[src/rtl/calc_key_entry.sv]
// Key-entry front end of the BCD calculator: collects operand A, operator and operand B from serial keys
// and issues them downstream. Optional display echo port is enabled with `define CALC_KEY_ECHO_EN.
module calc_key_entry #(
    parameter int NDIG = 2
) (
    input  logic              clk,
    input  logic              rst,
    input  logic              key_valid,
    input  logic [3:0]        key_code,
    output logic              key_ready,
    output logic              key_err,
    output logic              op_valid,
    input  logic              op_ready,
    output logic [4*NDIG-1:0] a_bcd,
    output logic [4*NDIG-1:0] b_bcd,
    output logic [1:0]        op,
`ifdef CALC_KEY_ECHO_EN
    output logic [4*NDIG-1:0] disp_bcd,
`endif
    output logic [1:0]        dbg_state
);

    // Handshakes: a key moves when key_valid && key_ready at a rising edge; an operation moves
    // when op_valid && op_ready at a rising edge, and its payload is held while op_valid && !op_ready.

    localparam int CW = $clog2(NDIG + 1);
    localparam logic [CW-1:0] CNT_MAX = CW'(NDIG);
    localparam logic [CW-1:0] CNT_ONE = CW'(1);

    typedef enum logic [1:0] {
        S_A     = 2'd0,
        S_B     = 2'd1,
        S_ISSUE = 2'd2
    } state_t;

    state_t            state_q, state_d;
    logic [4*NDIG-1:0] a_q, a_d, b_q, b_d;
    logic [1:0]        op_q, op_d;
    logic [CW-1:0]     cnt_a_q, cnt_a_d, cnt_b_q, cnt_b_d;
    logic              err_q, err_d;
    logic              op_valid_q, op_valid_d;
    logic              key_ready_q, key_ready_d;
    logic              take, is_digit, is_oper, is_eq, clear_all;

    always_comb begin
        state_d   = state_q;
        a_d       = a_q;
        b_d       = b_q;
        op_d      = op_q;
        cnt_a_d   = cnt_a_q;
        cnt_b_d   = cnt_b_q;
        err_d     = 1'b0;
        clear_all = 1'b0;
        take      = key_valid && (state_q != S_ISSUE);
        is_digit  = (key_code <= 4'd9);
        is_oper   = (key_code >= 4'd10) && (key_code <= 4'd13);
        is_eq     = (key_code == 4'd14);

        case (state_q)
            S_A: begin
                if (take) begin
                    if (is_digit) begin
                        if (cnt_a_q < CNT_MAX) begin
                            a_d     = {a_q[4*NDIG-5:0], key_code};
                            cnt_a_d = cnt_a_q + CNT_ONE;
                        end else begin
                            err_d = 1'b1;
                        end
                    end else if (is_oper) begin
                        if (cnt_a_q == '0) begin
                            err_d = 1'b1;
                        end else begin
                            // Codes 10..13 map to 0..3: low two bits plus 2, modulo 4.
                            op_d    = key_code[1:0] + 2'd2;
                            state_d = S_B;
                        end
                    end else if (is_eq) begin
                        err_d = 1'b1;
                    end else begin
                        clear_all = 1'b1;
                    end
                end
            end
            S_B: begin
                if (take) begin
                    if (is_digit) begin
                        if (cnt_b_q < CNT_MAX) begin
                            b_d     = {b_q[4*NDIG-5:0], key_code};
                            cnt_b_d = cnt_b_q + CNT_ONE;
                        end else begin
                            err_d = 1'b1;
                        end
                    end else if (is_oper) begin
                        op_d = key_code[1:0] + 2'd2;
                    end else if (is_eq) begin
                        if (cnt_b_q == '0) begin
                            err_d = 1'b1;
                        end else begin
                            state_d = S_ISSUE;
                        end
                    end else begin
                        clear_all = 1'b1;
                    end
                end
            end
            S_ISSUE: begin
                if (op_ready) begin
                    clear_all = 1'b1;
                end
            end
            default: begin
                clear_all = 1'b1;
            end
        endcase

        if (clear_all) begin
            state_d = S_A;
            a_d     = '0;
            b_d     = '0;
            op_d    = 2'd0;
            cnt_a_d = '0;
            cnt_b_d = '0;
        end

        op_valid_d  = (state_d == S_ISSUE);
        key_ready_d = (state_d != S_ISSUE);
    end

    always_ff @(posedge clk) begin
        if (rst) begin
            state_q     <= S_A;
            a_q         <= '0;
            b_q         <= '0;
            op_q        <= 2'd0;
            cnt_a_q     <= '0;
            cnt_b_q     <= '0;
            err_q       <= 1'b0;
            op_valid_q  <= 1'b0;
            key_ready_q <= 1'b1;
        end else begin
            state_q     <= state_d;
            a_q         <= a_d;
            b_q         <= b_d;
            op_q        <= op_d;
            cnt_a_q     <= cnt_a_d;
            cnt_b_q     <= cnt_b_d;
            err_q       <= err_d;
            op_valid_q  <= op_valid_d;
            key_ready_q <= key_ready_d;
        end
    end

`ifdef CALC_KEY_ECHO_EN
    logic [4*NDIG-1:0] disp_q, disp_d;

    always_comb begin
        disp_d = (state_d == S_A) ? a_d : b_d;
    end

    always_ff @(posedge clk) begin
        if (rst) begin
            disp_q <= '0;
        end else begin
            disp_q <= disp_d;
        end
    end

    assign disp_bcd = disp_q;
`endif

    assign key_ready = key_ready_q;
    assign key_err   = err_q;
    assign op_valid  = op_valid_q;
    assign a_bcd     = a_q;
    assign b_bcd     = b_q;
    assign op        = op_q;
    assign dbg_state = state_q;

endmodule
[config.mk]
export PLATFORM = ihp-sg13g2
export DESIGN_NAME = calc_key_entry
export DESIGN_NICKNAME = d
export VERILOG_FILES = /design/src/rtl/calc_key_entry.sv
export SDC_FILE = /design/constraint.sdc
export NUM_CORES = 1
export LEC_CHECK = 0
export BUFFER_PORTS_ARGS = -buffer_cell sg13g2_buf_4
export CORE_MARGIN = 20
export CORE_UTILIZATION = 53
export DETAILED_ROUTE_END_ITERATION = 8
export PLACE_DENSITY = 0.8
export SYNTH_ARGS = -nofsm -noshare
export SYNTH_HDL_FRONTEND = slang
export SYNTH_SLANG_ARGS = --single-unit
[constraint.sdc]
create_clock -name clk -period 1.2 [get_ports clk]
set_clock_uncertainty 0.1 [all_clocks]
set_input_delay 0.06 -clock clk [delete_from_list [all_inputs] [get_ports clk]]
set_output_delay 0.06 -clock clk [all_outputs]
set_load 0.03 [all_outputs]
### Yosys cells after proc, flatten, opt, wreduce, memory -nomap -nowiden

Cells that the tools add are included.

| word-level totals | value |
|---|---|
| bits in registers | 27 |
| bits of input ports | 8 |
| output and inout bits | 23 |
| word-level logic and storage cells | 79 |

| cells by class | value |
|---|---|
| $add $sub $neg | 3 |
| magnitude comparators | 5 |
| equal/unequal tests | 13 |
| muxes and demuxes | 38 |
| reductions and logical operators | 11 |

Operators by type and width:

| operator | number |
|---|---|
| 2-bit 2-to-1 mux | 17 |
| 2-bit != test (second input constant) | 9 |
| 1-bit 2-to-1 mux | 17 |
| 4-bit less-or-equal comparator (second input constant) | 2 |
| 2-bit one-hot mux with 2 select lines | 2 |
| 4-bit AND reduction | 2 |
| 8-bit AND reduction | 1 |
| 2-bit logical NOT | 3 |
| 2-bit by 1-bit adder with 2-bit output (second input constant) | 2 |
| 2-bit equality test (second input constant) | 2 |
| 4-bit equality test (second input constant) | 1 |
| 4-bit >= comparator (second input constant) | 1 |
| 2-bit < comparator (second input constant) | 2 |
| 1-bit one-hot mux with 2 select lines | 2 |
| 2-bit OR reduction | 2 |
| 2-bit adder (second input constant) | 1 |
| 2-bit by 1-bit equality test with 1-bit output (second input constant) | 1 |
| 1-bit logical AND | 2 |
| 2-bit nonzero test | 1 |

### Logic depth before layout (Yosys ltp)

Gate-level depths: netlist (run 1).

| logic depth | value |
|---|---|
| word-level depth | 9 |
| mapped depth | 5 |
| depth with buffers taken out | 4 |

### Worst setup path before layout (run 1)

OpenSTA, ideal clock, no wires.

| timing | value |
|---|---|
| path type | reg-to-reg |
| start | reg state_q[1] (netlist: dbg_state[1]) |
| end | reg a_q[1] (netlist: a_bcd[1]) |
| library setup time | 0.116 ns |
| arrival time | 0.854 ns |
| required time | 0.984 ns |
| setup slack | 0.130 ns |
| stages on the path, launching flop included | 6 |
| buffers on the path | 2 |
| clock period less this slack | 1.070 ns |
| cells stage by stage | dfrbpq_1 nor2b_2 a221oi_1 buf_1 buf_2 and2_1 |

| on the way | value |
|---|---|
| longest elaborated chain between the ends | 5 |
| elaborated cells on any way between the ends | 10 |
| those cells by class | 3 x eq/ne; 2 x mux; 5 x reduce/logical |

Ends and longest elaborated chain:

| item | RTL line | RTL |
|---|---|---|
| start: declaration | 36 | `state_t state_q, state_d;` |
| start signal: assignment | 141 | `state_q <= state_d;` |
| 2-bit != test | 54 | `take = key_valid && (state_q != S_ISSUE);` |
| 1-bit logical AND | 54 |  |
| 1-bit 2-to-1 mux | 85 | `if (take) begin` |
| 1-bit one-hot mux with 2 select lines | 59 | `case (state_q)` |
| 2-bit OR reduction (no source line) | n/a |  |
| end signal: assignment | 132 | `a_q <= '0;` |
| end signal: assignment | 142 | `a_q <= a_d;` |
| end: declaration | 37 | `logic [4*NDIG-1:0] a_q, a_d, b_q, b_d;` |

Several ways; a longest one is shown, not always the timed one.
A chain may end at the register's enable or synchronous reset.

### Final worst setup path (run 1)

| timing | value |
|---|---|
| start | reg state_q[1] (netlist: dbg_state[1]) |
| end | reg b_q[5] (netlist: b_bcd[5]) |

| on the way | value |
|---|---|
| longest elaborated chain between the ends | 5 |
| elaborated cells on any way between the ends | 10 |
| those cells by class | 3 x eq/ne; 2 x mux; 5 x reduce/logical |

Ends and longest elaborated chain:

| item | RTL line | RTL |
|---|---|---|
| 2-bit != test | 54 |  |
| 1-bit logical AND | 54 |  |
| 1-bit 2-to-1 mux | 85 |  |
| 1-bit one-hot mux with 2 select lines | 59 |  |
| 2-bit OR reduction (no source line) | n/a |  |
| end signal: assignment | 133 | `b_q <= '0;` |
| end signal: assignment | 143 | `b_q <= b_d;` |
| end: declaration | 37 |  |

Several ways; a longest one is shown, not always the timed one.

==> results of run 1 <==
synthesized netlist by cell type (3+ instances only):
cell type  number  area, µm²
mux2_1         17      308.4
dfrbpq_1       26       1274
or2_1           3      27.22
o21ai_1         5      45.36
nand2b_1        3      27.22
nand4_1         3      32.66
and2_1         22      199.6
inv_1           5      27.22
layer usage:
metal	wire length, µm	GRT usage (%)	vias to the layer above
Metal1	-	-	516
Metal3	1720	8.400	20
Metal5	0	0	-
Metal4	83	0	0
Metal2	2126	13.38	392
cell families (layout without fill, tap and decap cells):
kind of cell	count (synthesis)	after routing	synth area share (%)
other	1	26	0.3210
AOI/OAI and AO/OA	11	11	5.053
DFF	26	26	56.34
muxes	17	17	13.64
and+or+nand+nor	44	44	18.78
xor gates and xnor gates	3	3	1.926
buffers and inverters	11	54	3.933
worst paths after layout:
check          startpoint  endpoint  slack [ns]  cells after the start
max          dbg_state[1]  b_bcd[5]        0.08                      5
min           key_code[1]     op[1]        0.02                      3
max reg2reg  dbg_state[1]  b_bcd[5]        0.08                      5
min reg2reg  dbg_state[0]   key_err        0.25                      1
metrics by stage:
stage | setup slack, ns | instance area, µm² | power [W]
5_1_grt | 0.006791 | 2988 | 0.001670
2_1_floorplan | 0.1301 | 2442 | 0.001317
3_5_place_dp | 0.05816 | 2892 | 0.001373
4_1_cts | 0.02880 | 2981 | 0.001627
3_3_place_gp | 0.06491 | 2892 | 0.001371
6_report | 0.07631 | 2988 | 0.001617
tightest hold or removal path: stages:
cell     delay (ns)
buf_4          0.09
nand2_1        0.06
and3_1         0.09
power breakdown:
| group | internal [W] | switching (W) |
|---|---|---|
| registers | 0.00118 | 0.0000125 |
| logic | 0.0000819 | 0.0000766 |
| clock network | 0.0000888 | 0.000173 |
| total | 0.00136 | 0.000262 |
sequential cells by signal (all words and copies together), names as in the netlist:
| name | count |
|---|---|
| cnt_b_q | 2 |
| b_bcd | 8 |
| op | 2 |
| dbg_state | 2 |
| key_ready | 1 |
| cnt_a_q | 2 |
| key_err | 1 |
| a_bcd | 8 |
layout make-up:
cell class                      count  area, µm²  share of cell area [%]
Tie cell                           26      188.7                   6.315
Timing Repair Buffer               42      549.8                   18.40
Clock buffer                        5      45.36                   1.518
Inverter                            5      27.22                  0.9107
Clock inverter                      2      10.89                  0.3643
Multi-Input combinational cell     75      890.9                   29.81
Sequential cell                    26       1276                   42.68
placed cells by master (no fill, tap or decap), types with 3 or more instances in the layout:
cell type	Yosys	layout
tiehi	1	26
buf_1	2	5
buf_4	2	30
or2_1	3	3
buf_2	2	10
dfrbpq_1	26	25
inv_1	5	7
and2_1	22	22
mux2_1	17	17
nand2b_1	3	3
nand4_1	3	3
o21ai_1	5	5
what timing repair did:
item | CTS | global route
endpoints found under the hold margin | 1 | 0
endpoints found under the setup margin | 0 | 16
gates resized for setup | 0 | 4
hold buffers | 2 | 0
==> reports/qor.yml, run 1 <==
grt:
  grt_start_max_net_pins: 9
  antenna_found_initial: 0
  grt_pass1_wl_mm: 6.120
  grt_pass1_vias: 961
  grtUsageTotal_pct: 5.284
  grt_overflow: 0
drt:
  drt_wl_total_mm: 3.930
  routedWlPerCell_um: 21.71
  ant_nets: 0
  drt_iter0_drc: 72
  drtPass1Iterations: 4
  vias: 928
  vias_per_cell: 5.127
  route.detailed.drc: 0
die:
  die_x_um: 105.3
  tap-cell-count: 0
  die_h_um: 105.3
  rows: 16
  start_util_pct: 57.69
  ios: 31
  core_area_um2: 3919
  die_area_um2: 11090
finish:
  num_antenna_cells: 0
  nFillCells: 181
  final_cells: 181
  area_growth_pct: 32.18
  fin_nets: 189
  fin_util_pct: 76.25
  drive_above_1_share_pct: 23.76
timing:
  fin_crit_sh_pct: 93.64
  worstMarginPinSlew_ns: 0.1582
  rsz0062_at_grt: "no"
  fmax_mhz: 889.9
  drv_slew: 0
  period_needed_ns: 1.124
  hold_viol_final: 0
  drv_fanout: 0
  slew_headroom_pct: 93.69
  fin_hold_ws_ns: 0.02398
  setup-tns-final_ns: 0
  setup_viol_count_final: 0
placed_design:
  dp_cells: 172
  dp_hpwl_mm: 3.079
  place.gp.congestion: 0.4950
  portBuffers: 30
setup_path:
  crit_path_top_delay_cell: "dfrbpq_1"
  crit_family: "buffers and inverters"
  crit_buf_inv: 3
  cp.required_ns: 1.19
  crit_type: "flop to flop"
  arrival_ns: 1.12
  crit_fanout: 7
  critical_path.endpoint_type: "flop"
  critPathMaxStageDelay_ns: 0.20
  cp_common_cell: "buf_1"
  crit_chain: "buf_1 > a221oi_1 > buf_2 > buf_1 > and2_1"
  cp-start-kind: "flop"
yosys:
  avgSynthCellArea_um2: 20.01
  synth.cell_area_um2: 2261
  ys_types: 28
  synthCells: 113
  ys.flop_type: "dfrbpq_1"
  ys_ff_latch: 26
  synth_seq_area_share_pct: 56.34
  ys_warn_count: 1
clock_network:
  cts_setup_buffers: 0
  cts_buffers: 5
  clockBufferDepth: 2
  cts-root-buf: "buf_2"
  cts.clk_slew.worst_paths_ns: 0.07
  cts_tree: "done"
  clock_latency_ns: 0.21
  ctsHtreeMaxLevel: 2
  cts.sinks: 26
power_and_ir_drop:
  vdd_ir_drop_max_mv: 4.230
  leakage_nw: 77.44
  cellPowerDensity_nw_per_um2: 541.1
flow_run:
  cap_viol_max_count: 0
status:
  status: "completed"
hold_path:
  hold_path_class: "input pin to flop"
(Power assumes the default switching activity.)
==> run 2: changes to the inputs <==
- ABC_AREA: not set -> 1
- CORE_UTILIZATION: 53 -> 54
- PLACE_DENSITY: 0.8 -> 0.81
==> run 2 against run 1 <==
Worst hold slack got worse by 0.0011 ns; design area increased by 6.0%; count of clock-buffer cells in the layout unchanged; die area increased by 2.4%; first-iteration DRC count decreased by 8.3%; via count increased by 26%; flip-flop and latch count unchanged; critical path type is now input pin to flop; largest cell class unchanged; highest routed layer unchanged.
==> reports/qor.yml, run 2 <==
clock_network:
  clock_latency_ns: 0.20
  cts_tree: "done"
  cts.sinks: 26
  cts_buffers: 5
  cts.clk_slew.worst_paths_ns: 0.07
  cts-root-buf: "buf_2"
  cts_setup_buffers: 0
  ctsHtreeMaxLevel: 2
  clockBufferDepth: 2
hold_path:
  hold_path_class: "input pin to flop"
drt:
  drt_iter0_drc: 66
  drt_wl_total_mm: 4.503
  vias: 1172
  wl_metal3_mm: 1.936
  vias_per_cell: 5.163
  ant_nets: 0
  wl_metal2_mm: 2.416
  routedWlPerCell_um: 19.84
  drtPass1Iterations: 4
  route.detailed.drc: 0
  wl_metal4_um: 150
timing:
  rsz0062_at_grt: "no"
  period_needed_ns: 1.124
  hold_viol_final: 0
  drv_slew: 0
  fmax_mhz: 890.0
  slew_headroom_pct: 93.64
  drv_fanout: 0
  setup_viol_count_final: 0
  worstMarginPinSlew_ns: 0.1596
  fin_crit_sh_pct: 93.64
  setup-tns-final_ns: 0
placed_design:
  place.gp.congestion: 0.4931
  dp_hpwl_mm: 3.577
  dp_cells: 214
  portBuffers: 30
power_and_ir_drop:
  power.switching_w: 0.0002810
  pwr-share-comb_pct: 10.5
  pwr-share-clk_pct: 15.9
  switching_share_pct: 17.30
  vdd_ir_drop_max_mv: 6.048
  leakage_nw: 73.00
  cellPowerDensity_nw_per_um2: 512.8
  p_int_w: 0.001343
  power_frac_seq_pct: 73.6
die:
  die_area_um2: 11360
  start_util_pct: 59.74
  tap-cell-count: 0
  ios: 31
  die_h_um: 106.6
  die_x_um: 106.6
  core_area_um2: 4006
  rows: 16
finish:
  nFillCells: 176
  mostFrequentLayoutCells: "nand2_1 (35), buf_4 (30), tiehi (26)"
  fin_nets: 235
  area_growth_pct: 32.37
  num_antenna_cells: 0
  final_cells: 227
  drive_above_1_share_pct: 22.03
  final_common_cell: "nand2_1"
yosys:
  yosysMostFrequentCell: "nand2_1"
  synth_common_cells: "nand2_1 (35), dfrbpq_1 (26), a21oi_1 (22), nand3_1 (22), inv_1 (9)"
  ys_types: 18
  synth.cell_area_um2: 2393
  ys.flop_type: "dfrbpq_1"
  netlist_top_cells_area: "dfrbpq_1 (53%), nand2_1 (11%), a21oi_1 (8.3%)"
  avgSynthCellArea_um2: 15.54
  ys_warn_count: 1
  synthCells: 154
  synth_seq_area_share_pct: 53.22
  synth_area_leader_cell: "dfrbpq_1"
  ys_ff_latch: 26
  synth_top_cell_area_share_pct: 53.22
grt:
  grt_overflow: 0
  grt_pass1_vias: 1217
  grtUsageTotal_pct: 5.873
  grt_pass1_wl_mm: 7.178
  antenna_found_initial: 0
  grt_start_max_net_pins: 9
setup_path:
  cp.required_ns: 1.17
  arrival_ns: 1.10
  crit_type: "input pin to flop"
  crit_fanout: 4
  critical_path.endpoint_type: "flop"
  cp-start-kind: "input pin"
status:
  status: "completed"
flow_run:
  cap_viol_max_count: 0
[run 2: cell count changes after synthesis, sizes merged, moves of 3 or more]
cell	before	now
a21oi	2	22
and2	22	0
inv	5	11
mux2	17	0
nand2	1	42
nand3	1	22
nand4	3	0
nor2	2	12
or2	3	0
[run 2: critical path, cell delays in order]
cell           delay, ns
dlygate4sd3_1       0.35
buf_4               0.10
nand3_1             0.09
dlygate4sd3_1       0.41
nor3_1              0.10
[run 2: cell type report]
type                            count  area [µm²]  area share, %
Clock buffer                        5       45.36          1.432
Multi-Input combinational cell    111       954.4          30.13
Inverter                           11       85.28          2.692
Timing Repair Buffer               46       606.0          19.13
Tie cell                           26       188.7          5.956
Sequential cell                    26        1277          40.32
Clock inverter                      2       10.89         0.3436
[run 2: per-layer routing]
layer	share of wire [%]	track usage, %
Metal5	0	0
Metal4	3.3	0
Metal3	43	8.817
Metal2	54	15.54
[run 2: kinds of logic (layout without fill, tap and decap cells)]
kind of cell / after synthesis / count (layout) / synth area share (%)
AOI/OAI and AO/OA: 26 / 26 / 9.856
xor gates and xnor gates: 1 / 1 / 0.6065
buffers and inverters: 16 / 64 / 6.596
DFF: 26 / 26 / 53.22
other: 1 / 26 / 0.3033
and+or+nand+nor: 84 / 84 / 29.42
[run 2: what timing repair did]
item,4_1_cts,5_1_grt
endpoints found under the hold margin,10,0
setup endpoints to repair,0,2
resized for setup,0,2
hold buffers,6,0
[run 2: stage by stage]
stage / hold WS, ns / utilization, % / worst slack, ns / area (µm²) / power (W)
finish: 0.02292 / 79.08 / 0.07636 / 3168 / 0.001624
global route: 0.01733 / 79.08 / 0.007108 / 3168 / 0.001681
CTS: 0.01681 / 78.99 / 0.06235 / 3164 / 0.001632
detailed placement: 0.1417 / 75.14 / 0.09981 / 3010 / 0.001377
global placement: 0.1465 / 75.14 / 0.1512 / 3010 / 0.001372
floorplan: 0.06047 / - / 0.1080 / 2575 / 0.001321
[run 2: worst paths after layout]
check                from          to  slack [ns]  cells past startpoint
max             key_valid     key_err        0.08                      5
min                   rst  cnt_b_q[1]        0.02                      4
max reg2reg  dbg_state[1]     key_err        0.12                      4
min reg2reg         op[1]       op[1]        0.21                      2
[run 2: power by group through the flow]
| stage | logic [W] | registers, W | clock network [W] |
|---|---|---|---|
| 2_1_floorplan | 0.0000883 | 0.00123 | 0 |
| 3_3_place_gp | 0.000153 | 0.00122 | 0 |
| 3_5_place_dp | 0.000156 | 0.00122 | 0 |
| 4_1_cts | 0.000169 | 0.00119 | 0.000268 |
| 5_1_grt | 0.000187 | 0.00119 | 0.000301 |
| 6_report | 0.000170 | 0.00120 | 0.000258 |
==> run 3: changes to the inputs <==
- CELL_PAD_IN_SITES_DETAIL_PLACEMENT: not set -> 1
- CELL_PAD_IN_SITES_GLOBAL_PLACEMENT: not set -> 2
- CORE_ASPECT_RATIO: not set -> 0.7
- CORE_UTILIZATION: 54 -> 34
- PLACE_DENSITY: 0.81 -> not set
- PLACE_DENSITY_LB_ADDON: not set -> 0.1
==> run 3 against run 2 <==
Count of clock-buffer cells in the layout unchanged; sequential share of layout area decreased by 0.76 points; register-to-register slack about the same; routed wire length increased by 16%; critical path type unchanged; critical endpoint is now cnt_a_q[1].
==> reports/qor.yml, run 3 (synthesis results as in run 2) <==
status:
  status: "completed"
finish:
  area_growth_pct: 34.72
  mostFrequentLayoutCells: "nand2_1 (35), buf_4 (35), tiehi (26)"
  drive_above_1_share_pct: 23.48
  fin_nets: 238
  num_antenna_cells: 0
  seqCellArea_um2: 1276
  final_cells: 230
  nFillCells: 463
  multi_input_area_um2: 954.4
die:
  rows: 17
  start_util_pct: 37.30
  die_area_um2: 15460
  die_x_um: 140.3
  die_h_um: 110.2
  core_area_um2: 6416
  tap-cell-count: 0
  ios: 31
clock_network:
  clock_latency_ns: 0.19
  cts_tree: "done"
  cts-root-buf: "buf_4"
  clockBufferDepth: 2
  cts.clk_slew.worst_paths_ns: 0.05
  cts_buffers: 5
  ctsHtreeMaxLevel: 2
  cts.sinks: 26
grt:
  grtUsageTotal_pct: 4.911
  grt_overflow: 0
  antenna_found_initial: 0
  grt_pass1_vias: 1381
  grt_start_max_net_pins: 9
  grt_pass1_wl_mm: 8.654
setup_path:
  rr_worst_depth: 6
  cp.required_ns: 1.17
  critical_path.endpoint_type: "flop"
  worstReg2RegStart: "dbg_state[1]"
  arrival_ns: 1.09
  crit_fanout: 8
  cp-start-kind: "input pin"
  crit_type: "input pin to flop"
  cp-startpoint: "key_valid"
power_and_ir_drop:
  power.switching_w: 0.0003071
  cellPowerDensity_nw_per_um2: 537.2
  pwr-share-clk_pct: 20.2
  p_int_w: 0.001425
  vdd_ir_drop_max_mv: 5.937
  switching_share_pct: 17.73
  pwr-share-comb_pct: 10.3
  leakage_nw: 194.3
  power_frac_seq_pct: 69.5
  power_w: 0.001732
hold_path:
  hold_path_depth: 4
  min_from: "rst"
  hold_path_class: "input pin to flop"
timing:
  drv_slew: 0
  drv_fanout: 0
  hold_viol_final: 0
  rsz0062_at_grt: "no"
  slew_headroom_pct: 93.11
  period_needed_ns: 1.128
  fin_crit_sh_pct: 93.98
  fin_hold_ws_ns: 0.02732
  fmax_mhz: 886.7
  setup_viol_count_final: 0
  setup-tns-final_ns: 0
  worstMarginPinSlew_ns: 0.1727
drt:
  drt_wl_total_mm: 5.243
  top_layer_used: "Metal4"
  wl_metal3_mm: 2.371
  vias_per_cell: 5.152
  drt_iter0_drc: 39
  route.detailed.drc: 0
  wl_metal4_um: 18
  routedWlPerCell_um: 22.80
  wl_metal2_mm: 2.854
  vias: 1185
  drtPass1Iterations: 4
  ant_nets: 0
placed_design:
  portBuffers: 30
  dp_hpwl_mm: 4.341
  dp_cells: 215
  place.gp.congestion: 0.4895
flow_run:
  cap_viol_max_count: 0
-- run 3: cell count changes in the layout (fill, tap and decap cells not counted) --
cell	before	now
dfrbpq_1	24	25
buf_4	30	35
buf_1	10	8
dfrbpq_2	2	1
-- run 3: per-layer routing --
| layer | up-vias | GRT usage [%] |
|---|---|---|
| Metal1 | 649 | - |
| Metal2 | 530 | 11.71 |
| Metal3 | 6 | 8.322 |
| Metal4 | 0 | 0 |
| Metal5 | - | 0 |
-- run 3: worst max-delay path, cell delays in order --
cell,delay (ns)
dlygate4sd3_1,0.36
buf_4,0.11
inv_1,0.05
nor2_2,0.16
buf_2,0.17
nand3_1,0.09
a21oi_1,0.10
-- run 3: area by class of cell --
type | count | area share, %
flip-flops and latches | 26 | 39.56
multi-input cells | 111 | 29.60
repair buffers | 49 | 19.75
tie cells | 26 | 5.853
inverters | 11 | 2.645
clock buffers | 5 | 2.251
clock inverters | 2 | 0.3376
-- run 3: final timing paths --
path              slack [ns]    endpoint
hold / removal          0.03  cnt_b_q[1]
setup / recovery        0.07  cnt_a_q[1]
hold reg to reg         0.21    b_bcd[5]
setup reg to reg        0.13  cnt_b_q[1]
-- run 3: timing repair --
action / CTS / global route
endpoints found under the setup margin: 0 / 13
hold endpoints to repair: 9 / 0
hold buffers: 6 / 0
setup buffers: 0 / 2
gates resized for setup: 0 / 4
-- run 3: stage by stage --
| step | utilization, % | cell area, µm² | setup WS [ns] |
|---|---|---|---|
| after CTS | 49.92 | 3202 | 0.04491 |
| after detailed placement | 47.09 | 3021 | 0.09127 |
| after global placement | 47.09 | 3021 | 0.1442 |
| final | 50.25 | 3224 | 0.07227 |
| after floorplan | - | 2575 | 0.1080 |
| after global routing | 50.25 | 3224 | 0.005955 |
-- run 3: power groups by stage --
stage	clock network (W)	registers, W	logic (W)
6_report	0.000349	0.00120	0.000179
3_5_place_dp	0	0.00122	0.000163
5_1_grt	0.000391	0.00120	0.000199
2_1_floorplan	0	0.00123	0.0000883
4_1_cts	0.000365	0.00120	0.000175
3_3_place_gp	0	0.00122	0.000161
